===== config.mk =====
export PLATFORM = asap7
export DESIGN_NAME = pulse_processor
export DESIGN_NICKNAME = d
export VERILOG_FILES = /design/src/rtl/pulse_proc_pkg.sv /design/src/rtl/pulse_processor_out_reg.sv /design/src/rtl/pulse_processor.sv
export SDC_FILE = /design/constraint.sdc
export NUM_CORES = 1
export LEC_CHECK = 0
export BUFFER_PORTS_ARGS = -buffer_cell BUFx2_ASAP7_75t_R
export CAP_MARGIN = 30
export CORE_ASPECT_RATIO = 0.8
export CORE_MARGIN = 1
export CORE_UTILIZATION = 45
export CORNER = TC
export DETAILED_ROUTE_END_ITERATION = 16
export PLACE_DENSITY = 0.75
export SKIP_CTS_REPAIR_TIMING = 1
export SLEW_MARGIN = 5
export SYNTH_ARGS = -nofsm -noshare
export SYNTH_HDL_FRONTEND = slang
export SYNTH_SLANG_ARGS = --single-unit

===== constraint.sdc =====
# times in ps, capacitances in fF
create_clock -name clk -period 610 [get_ports clk]
set_input_delay 122 -clock clk [delete_from_list [all_inputs] [get_ports clk]]
set_output_delay 122 -clock clk [all_outputs]
set_load 5 [all_outputs]

===== src/rtl/pulse_proc_pkg.sv =====
// rtl/pulse_proc_pkg.sv - shared types, record layout helpers and saturating add for pulse_processor (PULSE_PROC_TIMESTAMP_EN)
package pulse_proc_pkg;

    typedef enum logic {
        IDLE   = 1'b0,
        ACTIVE = 1'b1
    } state_t;

`ifdef PULSE_PROC_TIMESTAMP_EN
    localparam bit TS_EN = 1'b1;
`else
    localparam bit TS_EN = 1'b0;
`endif

    // Record layout, LSB first: sum, count, max, then the optional timestamp.
    localparam int SUM_OFF = 0;

    function automatic int cnt_off(input int sum_w);
        return sum_w;
    endfunction

    function automatic int max_off(input int sum_w, input int cnt_w);
        return sum_w + cnt_w;
    endfunction

    function automatic int ts_off(input int sum_w, input int cnt_w, input int adc_w);
        return sum_w + cnt_w + adc_w;
    endfunction

    function automatic int rec_w(input int adc_w, input int cnt_w, input int sum_w, input int ts_w);
        return adc_w + cnt_w + sum_w + (TS_EN ? ts_w : 0);
    endfunction

    // Add two unsigned values and clamp to the all-ones value of a w-bit field (w < 64).
    function automatic logic [63:0] sat_add(input logic [63:0] a, input logic [63:0] b, input int w);
        logic [64:0] s;
        logic [63:0] lim;
        lim = (64'd1 << w) - 64'd1;
        s   = {1'b0, a} + {1'b0, b};
        if (s > {1'b0, lim}) begin
            return lim;
        end
        return s[63:0];
    endfunction

endpackage


===== src/rtl/pulse_processor_out_reg.sv =====
// rtl/pulse_processor_out_reg.sv - one-entry valid/ready holding register with drop indication
module pulse_out_reg #(
    parameter int W = 8
) (
    input  logic         clk,
    input  logic         rst,
    input  logic         offer,
    input  logic [W-1:0] offer_data,
    input  logic         out_ready,
    output logic [W-1:0] out_data,
    output logic         out_valid,
    output logic         drop
);

    logic load;

    // A record fits when the slot is empty or is being drained this same cycle.
    assign load = offer && (!out_valid || out_ready);
    assign drop = offer && out_valid && !out_ready;

    // Holding register: load wins over drain so back-to-back records stream at full rate.
    always_ff @(posedge clk) begin
        if (rst) begin
            out_data  <= '0;
            out_valid <= 1'b0;
        end else if (load) begin
            out_data  <= offer_data;
            out_valid <= 1'b1;
        end else if (out_valid && out_ready) begin
            out_valid <= 1'b0;
        end
    end

endmodule


===== src/rtl/pulse_processor.sv =====
// rtl/pulse_processor.sv - hysteresis pulse detector/integrator with one-entry record output (PULSE_PROC_TIMESTAMP_EN)
module pulse_processor
    import pulse_proc_pkg::*;
#(
    parameter int ADC_W  = 8,
    parameter int CNT_W  = 24,
    parameter int SUM_W  = 32,
    parameter int DROP_W = 16,
    parameter int TS_W   = 32,
    localparam int REC_W = rec_w(ADC_W, CNT_W, SUM_W, TS_W)
) (
    input  logic              clk,
    input  logic              rst,
    input  logic [ADC_W-1:0]  adc,
    input  logic [ADC_W-1:0]  arm_th,
    input  logic [ADC_W-1:0]  release_th,
    input  logic [CNT_W-1:0]  min_len,
    input  logic              halt,
    output logic [REC_W-1:0]  out_data,
    output logic              out_valid,
    input  logic              out_ready,
    output logic              busy,
    output logic [DROP_W-1:0] drop_cnt
);

    state_t             state, state_n;
    logic [CNT_W-1:0]   cnt_q, cnt_n;
    logic [SUM_W-1:0]   sum_q, sum_n;
    logic [ADC_W-1:0]   max_q, max_n;
    logic               arm;
    logic               offer;
    logic               drop;
    logic [REC_W-1:0]   rec;

    assign busy = (state == ACTIVE);

    // Pulse FSM: arm above arm_th, continue above release_th, the ending sample is excluded.
    always_comb begin
        state_n = state;
        cnt_n   = cnt_q;
        sum_n   = sum_q;
        max_n   = max_q;
        arm     = 1'b0;
        offer   = 1'b0;
        case (state)
            IDLE: begin
                if (!halt && (adc > arm_th)) begin
                    state_n = ACTIVE;
                    cnt_n   = CNT_W'(1);
                    sum_n   = SUM_W'(adc);
                    max_n   = adc;
                    arm     = 1'b1;
                end
            end
            ACTIVE: begin
                if (halt) begin
                    state_n = IDLE;
                end else if (adc > release_th) begin
                    cnt_n = CNT_W'(sat_add(64'(cnt_q), 64'd1, CNT_W));
                    sum_n = SUM_W'(sat_add(64'(sum_q), 64'(adc), SUM_W));
                    if (adc > max_q) begin
                        max_n = adc;
                    end
                end else begin
                    state_n = IDLE;
                    offer   = (cnt_q >= min_len);
                end
            end
            default: state_n = IDLE;
        endcase
    end

    // State and accumulator registers.
    always_ff @(posedge clk) begin
        if (rst) begin
            state <= IDLE;
            cnt_q <= '0;
            sum_q <= '0;
            max_q <= '0;
        end else begin
            state <= state_n;
            cnt_q <= cnt_n;
            sum_q <= sum_n;
            max_q <= max_n;
        end
    end

`ifdef PULSE_PROC_TIMESTAMP_EN
    logic [TS_W-1:0] ts_cnt;
    logic [TS_W-1:0] ts_lat;

    // Free-running timestamp; its value at the arming edge tags the pulse.
    always_ff @(posedge clk) begin
        if (rst) begin
            ts_cnt <= '0;
            ts_lat <= '0;
        end else begin
            ts_cnt <= ts_cnt + TS_W'(1);
            if (arm) begin
                ts_lat <= ts_cnt;
            end
        end
    end

    assign rec = {ts_lat, max_q, cnt_q, sum_q};
`else
    logic unused_arm;
    assign unused_arm = arm;
    assign rec = {max_q, cnt_q, sum_q};
`endif

    pulse_out_reg #(
        .W(REC_W)
    ) u_out_reg (
        .clk        (clk),
        .rst        (rst),
        .offer      (offer),
        .offer_data (rec),
        .out_ready  (out_ready),
        .out_data   (out_data),
        .out_valid  (out_valid),
        .drop       (drop)
    );

    // Saturating count of records lost to backpressure.
    always_ff @(posedge clk) begin
        if (rst) begin
            drop_cnt <= '0;
        end else if (drop && (drop_cnt != {DROP_W{1'b1}})) begin
            drop_cnt <= drop_cnt + DROP_W'(1);
        end
    end

endmodule


==> results of run 1 <==
cell type report:
type	count	share of cell area [%]
inverter	183	5.58
sequential	146	29.6
multi-input combinational	696	51.4
timing repair buffer	142	7.36
clock buffer	28	3.55
clock inverter	4	0.253
tap	112	2.27
state kept, by name (all words and copies together) (netlist names):
name	count
u_out_reg.out_data	64
sum_q	32
cnt_q	24
drop_cnt	16
max_q	8
busy	1
u_out_reg.out_valid	1
stage by stage:
step                util, %  instances
floorplan                 -       1095
global placement       48.3       1279
detailed placement     48.3       1279
CTS                    50.2       1311
global route           50.2       1311
finish                 50.2       1311
report_power, final:
part / internal [mW] / switching, mW / leakage, nW / total [mW]
logic: 0.0314 / 0.0390 / 97.0 / 0.0705
clock network: 0.171 / 0.114 / 7.85 / 0.285
registers: 0.289 / 0.00476 / 32.0 / 0.294
cell families (layout without fill, tap and decap cells):
group / after synthesis / in the layout
xor gates and xnor gates: 36 / 36
and+or+nand+nor: 325 / 325
buffers and inverters: 253 / 357
adders and majority gates: 12 / 12
AOI/OAI and AO/OA: 323 / 323
DFF: 146 / 146
how the worst max path moves through the flow:
stage,end,slack (ps),cells after the start
detailed placement,sum_q[3]$_SDFFE_PP0P_,48,9
floorplan,sum_q[27]$_SDFFE_PP0P_,163,11
finish,sum_q[2]$_SDFFE_PP0P_,130,9
CTS,sum_q[3]$_SDFFE_PP0P_,133,9
global route,sum_q[2]$_SDFFE_PP0P_,122,9
global placement,sum_q[5]$_SDFFE_PP0P_,57,9
per-layer routing:
layer  global-route usage [%]  routed length (µm)  vias up
M7                          0                   0        -
M6                          0                   0        0
M5                       1.67                  54        0
M4                       3.24                 305       96
M3                       16.7                1250      662
M2                       24.1                1180     5450
M1                          -                   -     3952
cell usage in the layout, fill, tap and decap left out, types with 9 or more instances in the layout:
| cell type | count |
|---|---|
| OAI21x1 | 27 |
| NAND2x1 | 110 |
| BUFx2 | 136 |
| OR5x1 | 14 |
| AO32x1 | 17 |
| OR2x2 | 26 |
| AO21x1 | 93 |
| INVx1 | 181 |
| DFFHQNx1 | 146 |
| OR4x1 | 34 |
| AND3x1 | 12 |
| NOR2x1 | 27 |
| OA21x2 | 15 |
| BUFx10 | 19 |
| OA211x2 | 94 |
| AOI21x1 | 36 |
| AO22x1 | 9 |
| AND2x2 | 20 |
| OR3x1 | 66 |
| XNOR2x2 | 31 |
| MAJx2 | 11 |
==> metrics.yaml, run 1 <==
run_status:
  run_status: "finished, final reports clean"
timing:
  setup_ws_ps: 130
  rsz0062_at_grt: "false"
  finClkSkew_ps: 12.3
  setup_viol: 0
  finalCritPeriodShare_pct: 78.7
  hold_viol_final: 0
  tns_ps: 0
  relSlewSlack_pct: 45.4
  worstMarginPinSlew_ps: 175
  max_freq_mhz: 2080
  period_needed_ps: 480
  hold_slack_ps: 53.6
  finalMaxSlewViolations: 0
floorplanning:
  start_util_pct: 45.4
  design.die.area_um2: 361
  rows: 56
  die_h_um: 17.2
  io_pins: 134
  core_area_um2: 287
  fp.dieW_um: 21.0
place:
  hpwlAfterDp_mm: 2.01
  port_buffers: 133
  place_area_um2: 138
  place_worst_setup_slack_ps: 47.6
  gp_congestion: 0.575
synth:
  synth-seq-cells: 146
  synth-adder-area-share_pct: 1.27
  postSynthCellCount: 1095
  synth-compound-area-share_pct: 28.0
  syn_nets: 1148
  synth_comb_area_leader: "compound AO/OA/AOI/OAI gates"
  yosys.area.top_type: "DFFHQNx1"
  synth_top_area_share_pct: 32.7
  async_flop_share_pct: 0
  netlist_area_um2: 130
  synthSimpleGateAreaFrac_pct: 23.1
  yosys-top-cells-area: "DFFHQNx1 33%, OA211x2 8.4%, NAND2x1 7.4%"
  synth_seq_area_share_pct: 32.7
  synth_xor_area_share_pct: 4.44
  synth_ff_type: "DFFHQNx1"
  yosysMostFrequentCell: "INVx1"
  yosys_warnings: 1
  yosys.cell_types.count: 45
  synth_area_per_cell_um2: 0.119
  ys_top_cells_by_count: "182 x INVx1, 146 x DFFHQNx1, 110 x NAND2x1, 94 x OA211x2, 93 x AO21x1"
min_path:
  min_to: "sum_q[31]$_SDFFE_PP0P_"
  hold_path_depth: 1
  hold_path.class: "reg -> reg"
  worstHoldStart: "sum_q[31]$_SDFFE_PP0P_"
pwr:
  ir_worst_vdd_v: 0.00172
  power.leakage_nw: 137
  finalPower_mw: 0.650
  power_density_nw_per_um2: 4510
setup_path:
  worstPathArrival_ps: 553
  startpoint: "adc[7]"
  cp_max_fo: 40
  crit_type: "in -> reg"
  start_kind: "input pin"
  cp.required_ps: 682
  endpoint_kind: "flip-flop"
  r2r_slack_ps: 144
  cp_cell_sequence: "BUFx2, XNOR2x2, AND4x1, AND5x1, OR3x1, NOR2x2, OR2x2, AND2x2, AO32x1"
  cpMaxStageDelayCell: "OR2x2"
  cpLargestDelayFamily: "simple AND/OR/NAND/NOR gates"
  crit_buf_inv: 1
  r2r-start: "cnt_q[14]$_SDFFE_PP0P_"
  max_stage_delay_ps: 80
  timing.rr.end: "u_out_reg.out_data[19]$_SDFFE_PP0P_"
  reg2reg_depth: 9
drt:
  detail-route-antenna-nets: 0
  vias: 10160
  via_per_inst: 7.75
  wirelength_mm: 2.79
  first_iter_violations: 273
  dr.pass1.iters: 4
  drcViolationCount: 0
  detail_route.wl_per_cell_um: 2.13
run:
  cap_viol_max_count: 0
cells_and_area:
  antenna_cells: 0
  fill_cells: 1485
  drive_gt1_share_pct: 33.2
  fin_nets: 1239
  design_area_um2: 144
  multi_input_area_um2: 74.0
  regArea_um2: 42.6
  area_growth_pct: 10.7
grt:
  grt_pass1_vias: 9107
  overflow: 0
  grtUsageTotal_pct: 9.30
  grt_max_degree: 52
  grt_pass1_wl_mm: 4.44
cts:
  clk_pin_slew_ps: 17
  cts-root-buf: "BUFx4"
  cts_buffers: 17
  clockBufferDepth: 2
  cts_tree: "done"
  cts_sinks: 146
  clk_latency_ps: 91
  htreeDepth: 4
Power figures use the tool's default switching activity.
==> run 2: changes to the inputs <==
- ABC_AREA: unset -> 1
- PLACE_DENSITY: 0.75 -> 0.77
- clock period: 610 -> 421 ps (I/O delays scaled with it)
==> run 2 against run 1 <==
- register-to-register slack worse by 130 ps
- total power is 81% higher
- clock skew fell by 5.0 ps
- routed wire length grew 20%
- sequential power up 46%
- synthesized cell count increased by 26%
- design area up 29%
- largest power group is now the clock network
- worst setup slack got worse by 110 ps
- non-clock buffer count up 26
- critical path depth grew 3
- area after synthesis increased by 28%
==> metrics.yaml, run 2 <==
cells_and_area:
  regArea_um2: 42.6
  final_common_cell: "INVx1"
  fin_nets: 1541
  max_flop_register: "u_out_reg.out_data"
  final_cell_mix: "220 x INVx1, 168 x AOI21x1, 158 x OAI21x1"
  largest_register_ffs: 64
  area_growth_pct: 11.7
  antenna_cells: 0
  drive_gt1_share_pct: 25.1
  fill_cells: 1798
  final_cells: 1627
  multi_input_area_um2: 107
  reg.largest.list: "u_out_reg.out_data (64), sum_q (32), cnt_q (24)"
grt:
  overflow: 0
  gr-max-usage-layer: "M2"
  grt_pass1_wl_mm: 5.41
  grt_util_m2_pct: 22.6
  grtUsageTotal_pct: 9.13
  grt_pass1_vias: 10809
  grt_max_degree: 66
  m3_usage_pct: 17.7
  grt_util_m4_pct: 2.52
drt:
  drcViolationCount: 0
  dr.pass1.iters: 4
  vias: 11473
  via_per_inst: 7.05
  first_iter_violations: 197
  detail-route-antenna-nets: 0
  detail_route.wl_per_cell_um: 2.06
  wirelength_mm: 3.35
  wl_m2_mm: 1.44
  m4WireLength_um: 262
  wl_m3_mm: 1.57
timing:
  period_needed_ps: 403
  finClkSkew_ps: 7.28
  finalMaxSlewViolations: 0
  rsz0062_at_grt: "false"
  hold_viol_final: 0
  max_freq_mhz: 2480
  worstMarginPinSlew_ps: 299
  tns_ps: 0
  setup_viol: 0
  finalCritPeriodShare_pct: 95.8
  relSlewSlack_pct: 6.45
cts:
  clockBufferDepth: 2
  cts_tree: "done"
  cts_sinks: 146
  cts-root-buf: "BUFx8"
  clk_latency_ps: 80
  clk_pin_slew_ps: 14
  cts_buffers: 17
  htreeDepth: 4
synth:
  ys_top_cells_by_count: "221 x INVx1, 168 x AOI21x1, 158 x OAI21x1, 146 x DFFHQNx1, 141 x NAND2x1"
  synth_seq_area_share_pct: 25.6
  netlist_area_um2: 166
  synth_top_area_share_pct: 25.6
  async_flop_share_pct: 0
  synth-seq-cells: 146
  yosys_warnings: 1
  syn_nets: 1431
  synth_area_per_cell_um2: 0.120
  yosys.area.top_type: "DFFHQNx1"
  postSynthCellCount: 1378
  yosys-top-cells-area: "DFFHQNx1 26%, AOI21x1 12%, OAI21x1 11%"
  yosysMostFrequentCell: "INVx1"
  synth_ff_type: "DFFHQNx1"
  yosys.cell_types.count: 38
pwr:
  power_density_nw_per_um2: 6330
  power.leakage_nw: 172
  ir_worst_vdd_v: 0.00387
place:
  hpwlAfterDp_mm: 2.60
  dp_cells: 1595
  port_buffers: 133
  gp_congestion: 0.561
setup_path:
  crit_type: "reg -> reg"
  reg2reg_depth: 12
  cpMaxStageDelayCell: "DFFHQNx1"
  cp_cell_sequence: "INVx1, OAI21x1, NOR2x1, NAND2x1, NOR2x1, INVx1, NOR2x1, NAND2x1, AOI21x1, BUFx24, NAND3x1, AOI21x1"
  cp_max_fo: 41
  cp.required_ps: 488
  max_stage_delay_ps: 64
  worstPathArrival_ps: 471
  worst_path_most_repeated_cell: "NOR2x1"
  start_kind: "flip-flop"
  endpoint_kind: "flip-flop"
floorplanning:
  rows: 63
  core_area_um2: 365
  die_h_um: 19.2
  io_pins: 134
  design.die.area_um2: 450
  start_util_pct: 45.5
  fp.dieW_um: 23.5
run_status:
  run_status: "finished, final reports clean"
run:
  cap_viol_max_count: 0
min_path:
  hold_path_depth: 2
  hold_path.class: "in -> reg"
-- run 2: changes by cell type after synthesis, sizes merged, moves of 17 or more --
cell	before	now
AND2	20	50
INV	183	227
OR3	66	2
AOI21	36	168
NAND2	110	142
NAND3	2	91
NOR2	28	124
OR2	26	5
OR4	34	1
AO21	93	25
OA211	94	0
OAI21	27	158
XOR2	5	58
AO32	17	0
-- run 2: cell type report --
class                      instances  share of cell area (%)
multi-input combinational        928                    57.4
sequential                       146                    23.0
timing repair buffer             168                    7.53
inverter                         227                    5.44
clock buffer                      27                    4.25
tap                              126                    1.98
clock inverter                     5                   0.377
-- run 2: cells by family (layout without fill, tap and decap cells) --
kind of cell	Yosys count	in the layout	synth area share, %
adder cells (fa/ha/maj)	10	10	0.834
AO/OA/AOI/OAI	379	379	26.3
XOR/XNOR	84	84	8.14
AND/OR/NAND/NOR	455	455	28.9
flip-flops	146	146	25.6
buffers and inverters	304	427	10.2
-- run 2: power by group --
part           total [mW]  switching [mW]  leakage, nW  internal [mW]
clock network       0.608           0.202         13.0          0.406
registers           0.428         0.00646         32.0          0.421
logic               0.138          0.0853          127         0.0530
total                1.17           0.294          172          0.880
-- run 2: worst paths after layout --
path / start / to / slack (ps)
min reg2reg: drop_cnt[15]$_SDFFE_PP0P_ / drop_cnt[15]$_SDFFE_PP0P_ / 54
min: rst / drop_cnt[15]$_SDFFE_PP0P_ / 45
max: cnt_q[20]$_SDFFE_PP0P_ / u_out_reg.out_data[62]$_SDFFE_PP0P_ / 18
max reg2reg: cnt_q[20]$_SDFFE_PP0P_ / u_out_reg.out_data[62]$_SDFFE_PP0P_ / 18
-- run 2: critical path, delay by kind of cell, from the launching register on --
family / cells / cell delay [ps]
simple gates: 6 / 133
buf+inv: 3 / 90
flops: 1 / 64
compound gates: 3 / 58
-- run 2: per-stage QoR --
stage               worst slack, ps  hold slack [ps]  cell area (µm²)  power, mW  utilization (%)
floorplan                      24.8             52.0              166      0.555                -
global placement               25.9             53.5              177      0.577             48.5
detailed placement             23.6             54.2              177      0.578             48.5
CTS                            22.2             40.6              185       1.18             50.8
global route                   3.70             43.4              185       1.20             50.8
finish                         17.5             44.6              185       1.17             50.8
-- run 2: layer usage --
metal	vias up	part of all wire [%]
M6	0	0
M4	89	7.8
M5	0	2.1
M1	4595	-
M2	6281	43
M7	-	0
M3	508	47
==> run 3: changes to the inputs <==
- PLACE_DENSITY: 0.77 -> 0.68
==> run 3 against run 2 <==
- via count decreased by 0.71%
- core utilization shrank 0.16 points
- clock power barely moved
- largest power group unchanged
- highest routed layer unchanged
==> metrics.yaml, run 3 (synthesized netlist as in run 2, its figures left out) <==
cells_and_area:
  max_flop_register: "u_out_reg.out_data"
  largest_register_ffs: 64
  regArea_um2: 42.6
  reg.largest.list: "u_out_reg.out_data (64), sum_q (32), cnt_q (24)"
  final_cell_mix: "220 x INVx1, 168 x AOI21x1, 158 x OAI21x1"
  area_growth_pct: 11.3
  multi_input_area_um2: 107
  fill_cells: 1935
  antenna_cells: 0
  fin_nets: 1541
  drive_gt1_share_pct: 25.1
  final_common_cell: "INVx1"
floorplanning:
  start_util_pct: 45.5
  core_area_um2: 365
  design.die.area_um2: 450
  rows: 63
  die_h_um: 19.2
  fp.dieW_um: 23.5
  io_pins: 134
timing:
  finalCritPeriodShare_pct: 91.3
  relSlewSlack_pct: 33.3
  period_needed_ps: 384
  max_freq_mhz: 2600
  setup_viol: 0
  finClkSkew_ps: 7.20
  hold_viol_final: 0
  finalMaxSlewViolations: 0
  tns_ps: 0
  rsz0062_at_grt: "false"
  hold_slack_ps: 44.1
  worstMarginPinSlew_ps: 213
pwr:
  p_int_mw: 0.888
  power_frac_clock_pct: 51.8
  power_density_nw_per_um2: 6360
  ir_worst_vdd_v: 0.00408
  p_sw_share_pct: 24.5
  switchingPower_mw: 0.288
  combPwrFrac_pct: 11.9
  seqPwrFrac_pct: 36.3
  power.leakage_nw: 170
setup_path:
  cp.required_ps: 478
  endpoint_kind: "flip-flop"
  cpMaxStageDelayCell: "DFFHQNx1"
  start_kind: "flip-flop"
  crit_buf_inv: 2
  worstPathArrival_ps: 441
  startpoint: "cnt_q[13]$_SDFFE_PP0P_"
  cp_max_fo: 31
  r2r-start: "cnt_q[13]$_SDFFE_PP0P_"
  max_stage_delay_ps: 70
  crit_type: "reg -> reg"
  cpLargestDelayFamily: "simple AND/OR/NAND/NOR gates"
  cp_cell_sequence: "INVx1, NAND2x1, AND2x2, NAND3x1, NOR2x1, NAND2x1, NOR2x1, OAI21x1, BUFx6f, OAI21x1, AOI21x1"
cts:
  clk_pin_slew_ps: 14
  htreeDepth: 4
  cts_tree: "done"
  clockBufferDepth: 2
  cts-root-buf: "BUFx8"
  cts_sinks: 146
  clk_latency_ps: 80
  cts_buffers: 17
drt:
  vias: 11391
  wl_m2_mm: 1.50
  drcViolationCount: 0
  dr.pass1.iters: 6
  wirelength_mm: 3.34
  m4WireLength_um: 247
  detail_route.wl_per_cell_um: 2.05
  wl_m3_mm: 1.53
  first_iter_violations: 163
  via_per_inst: 7.00
  detail-route-antenna-nets: 0
min_path:
  hold_path.class: "in -> reg"
  worstHoldStart: "rst"
grt:
  overflow: 0
  grt_pass1_vias: 10635
  grt_max_degree: 66
  grtUsageTotal_pct: 9.13
  grt_pass1_wl_mm: 5.35
place:
  port_buffers: 133
  gp_congestion: 0.559
  hpwlAfterDp_mm: 2.58
run_status:
  run_status: "finished, final reports clean"
run:
  cap_viol_max_count: 0
[run 3: power groups by stage]
stage	clock, mW	combinational, mW	sequential (mW)
after floorplan	0	0.117	0.438
after global placement	0	0.140	0.438
after detailed placement	0	0.141	0.438
after CTS	0.614	0.141	0.427
after global routing	0.628	0.148	0.426
final	0.610	0.140	0.427
[run 3: final cells by class]
class                   instances  share of cell area [%]
multi-input cells             928                    57.6
well taps                     126                    1.99
clock buffers                  26                    4.32
flip-flops and latches        146                    23.0
repair buffers                168                    7.30
inverters                     227                    5.46
clock inverters                 6                   0.268
[run 3: worst register-to-register path, stage delays in order (launching register included)]
cell and delay (ps):
DFFHQNx1 70, INVx1 36, NAND2x1 16, AND2x2 28, NAND3x1 24, NOR2x1 22
NAND2x1 16, NOR2x1 17, OAI21x1 27, BUFx6f 33, OAI21x1 59, AOI21x1 15
[run 3: worst paths after layout]
check | slack (ps) | depth (start not counted) | end
max | 37 | 11 | u_out_reg.out_data[11]$_SDFFE_PP0P_
min | 44 | 2 | u_out_reg.out_data[53]$_SDFFE_PP0P_
max reg2reg | 37 | 11 | u_out_reg.out_data[11]$_SDFFE_PP0P_
min reg2reg | 54 | 1 | drop_cnt[15]$_SDFFE_PP0P_
[run 3: metrics by stage]
step / cells / power, mW / util (%) / area, µm² / setup WS, ps
after floorplan: 1378 / 0.555 / - / 166 / 24.8
after global placement: 1595 / 0.578 / 48.4 / 176 / 27.1
after detailed placement: 1595 / 0.579 / 48.4 / 176 / 23.8
after CTS: 1627 / 1.18 / 50.7 / 185 / 46.7
after global routing: 1627 / 1.20 / 50.7 / 185 / 24.7
final: 1627 / 1.18 / 50.7 / 185 / 36.8
[run 3: metal layers]
metal | track usage, % | share of wire [%] | vias to the layer above
M1 | - | - | 4596
M2 | 23.1 | 45 | 6254
M3 | 17.2 | 46 | 460
M4 | 2.71 | 7.4 | 81
M5 | 1.52 | 1.9 | 0
M6 | 0 | 0 | 0
M7 | 0 | 0 | -
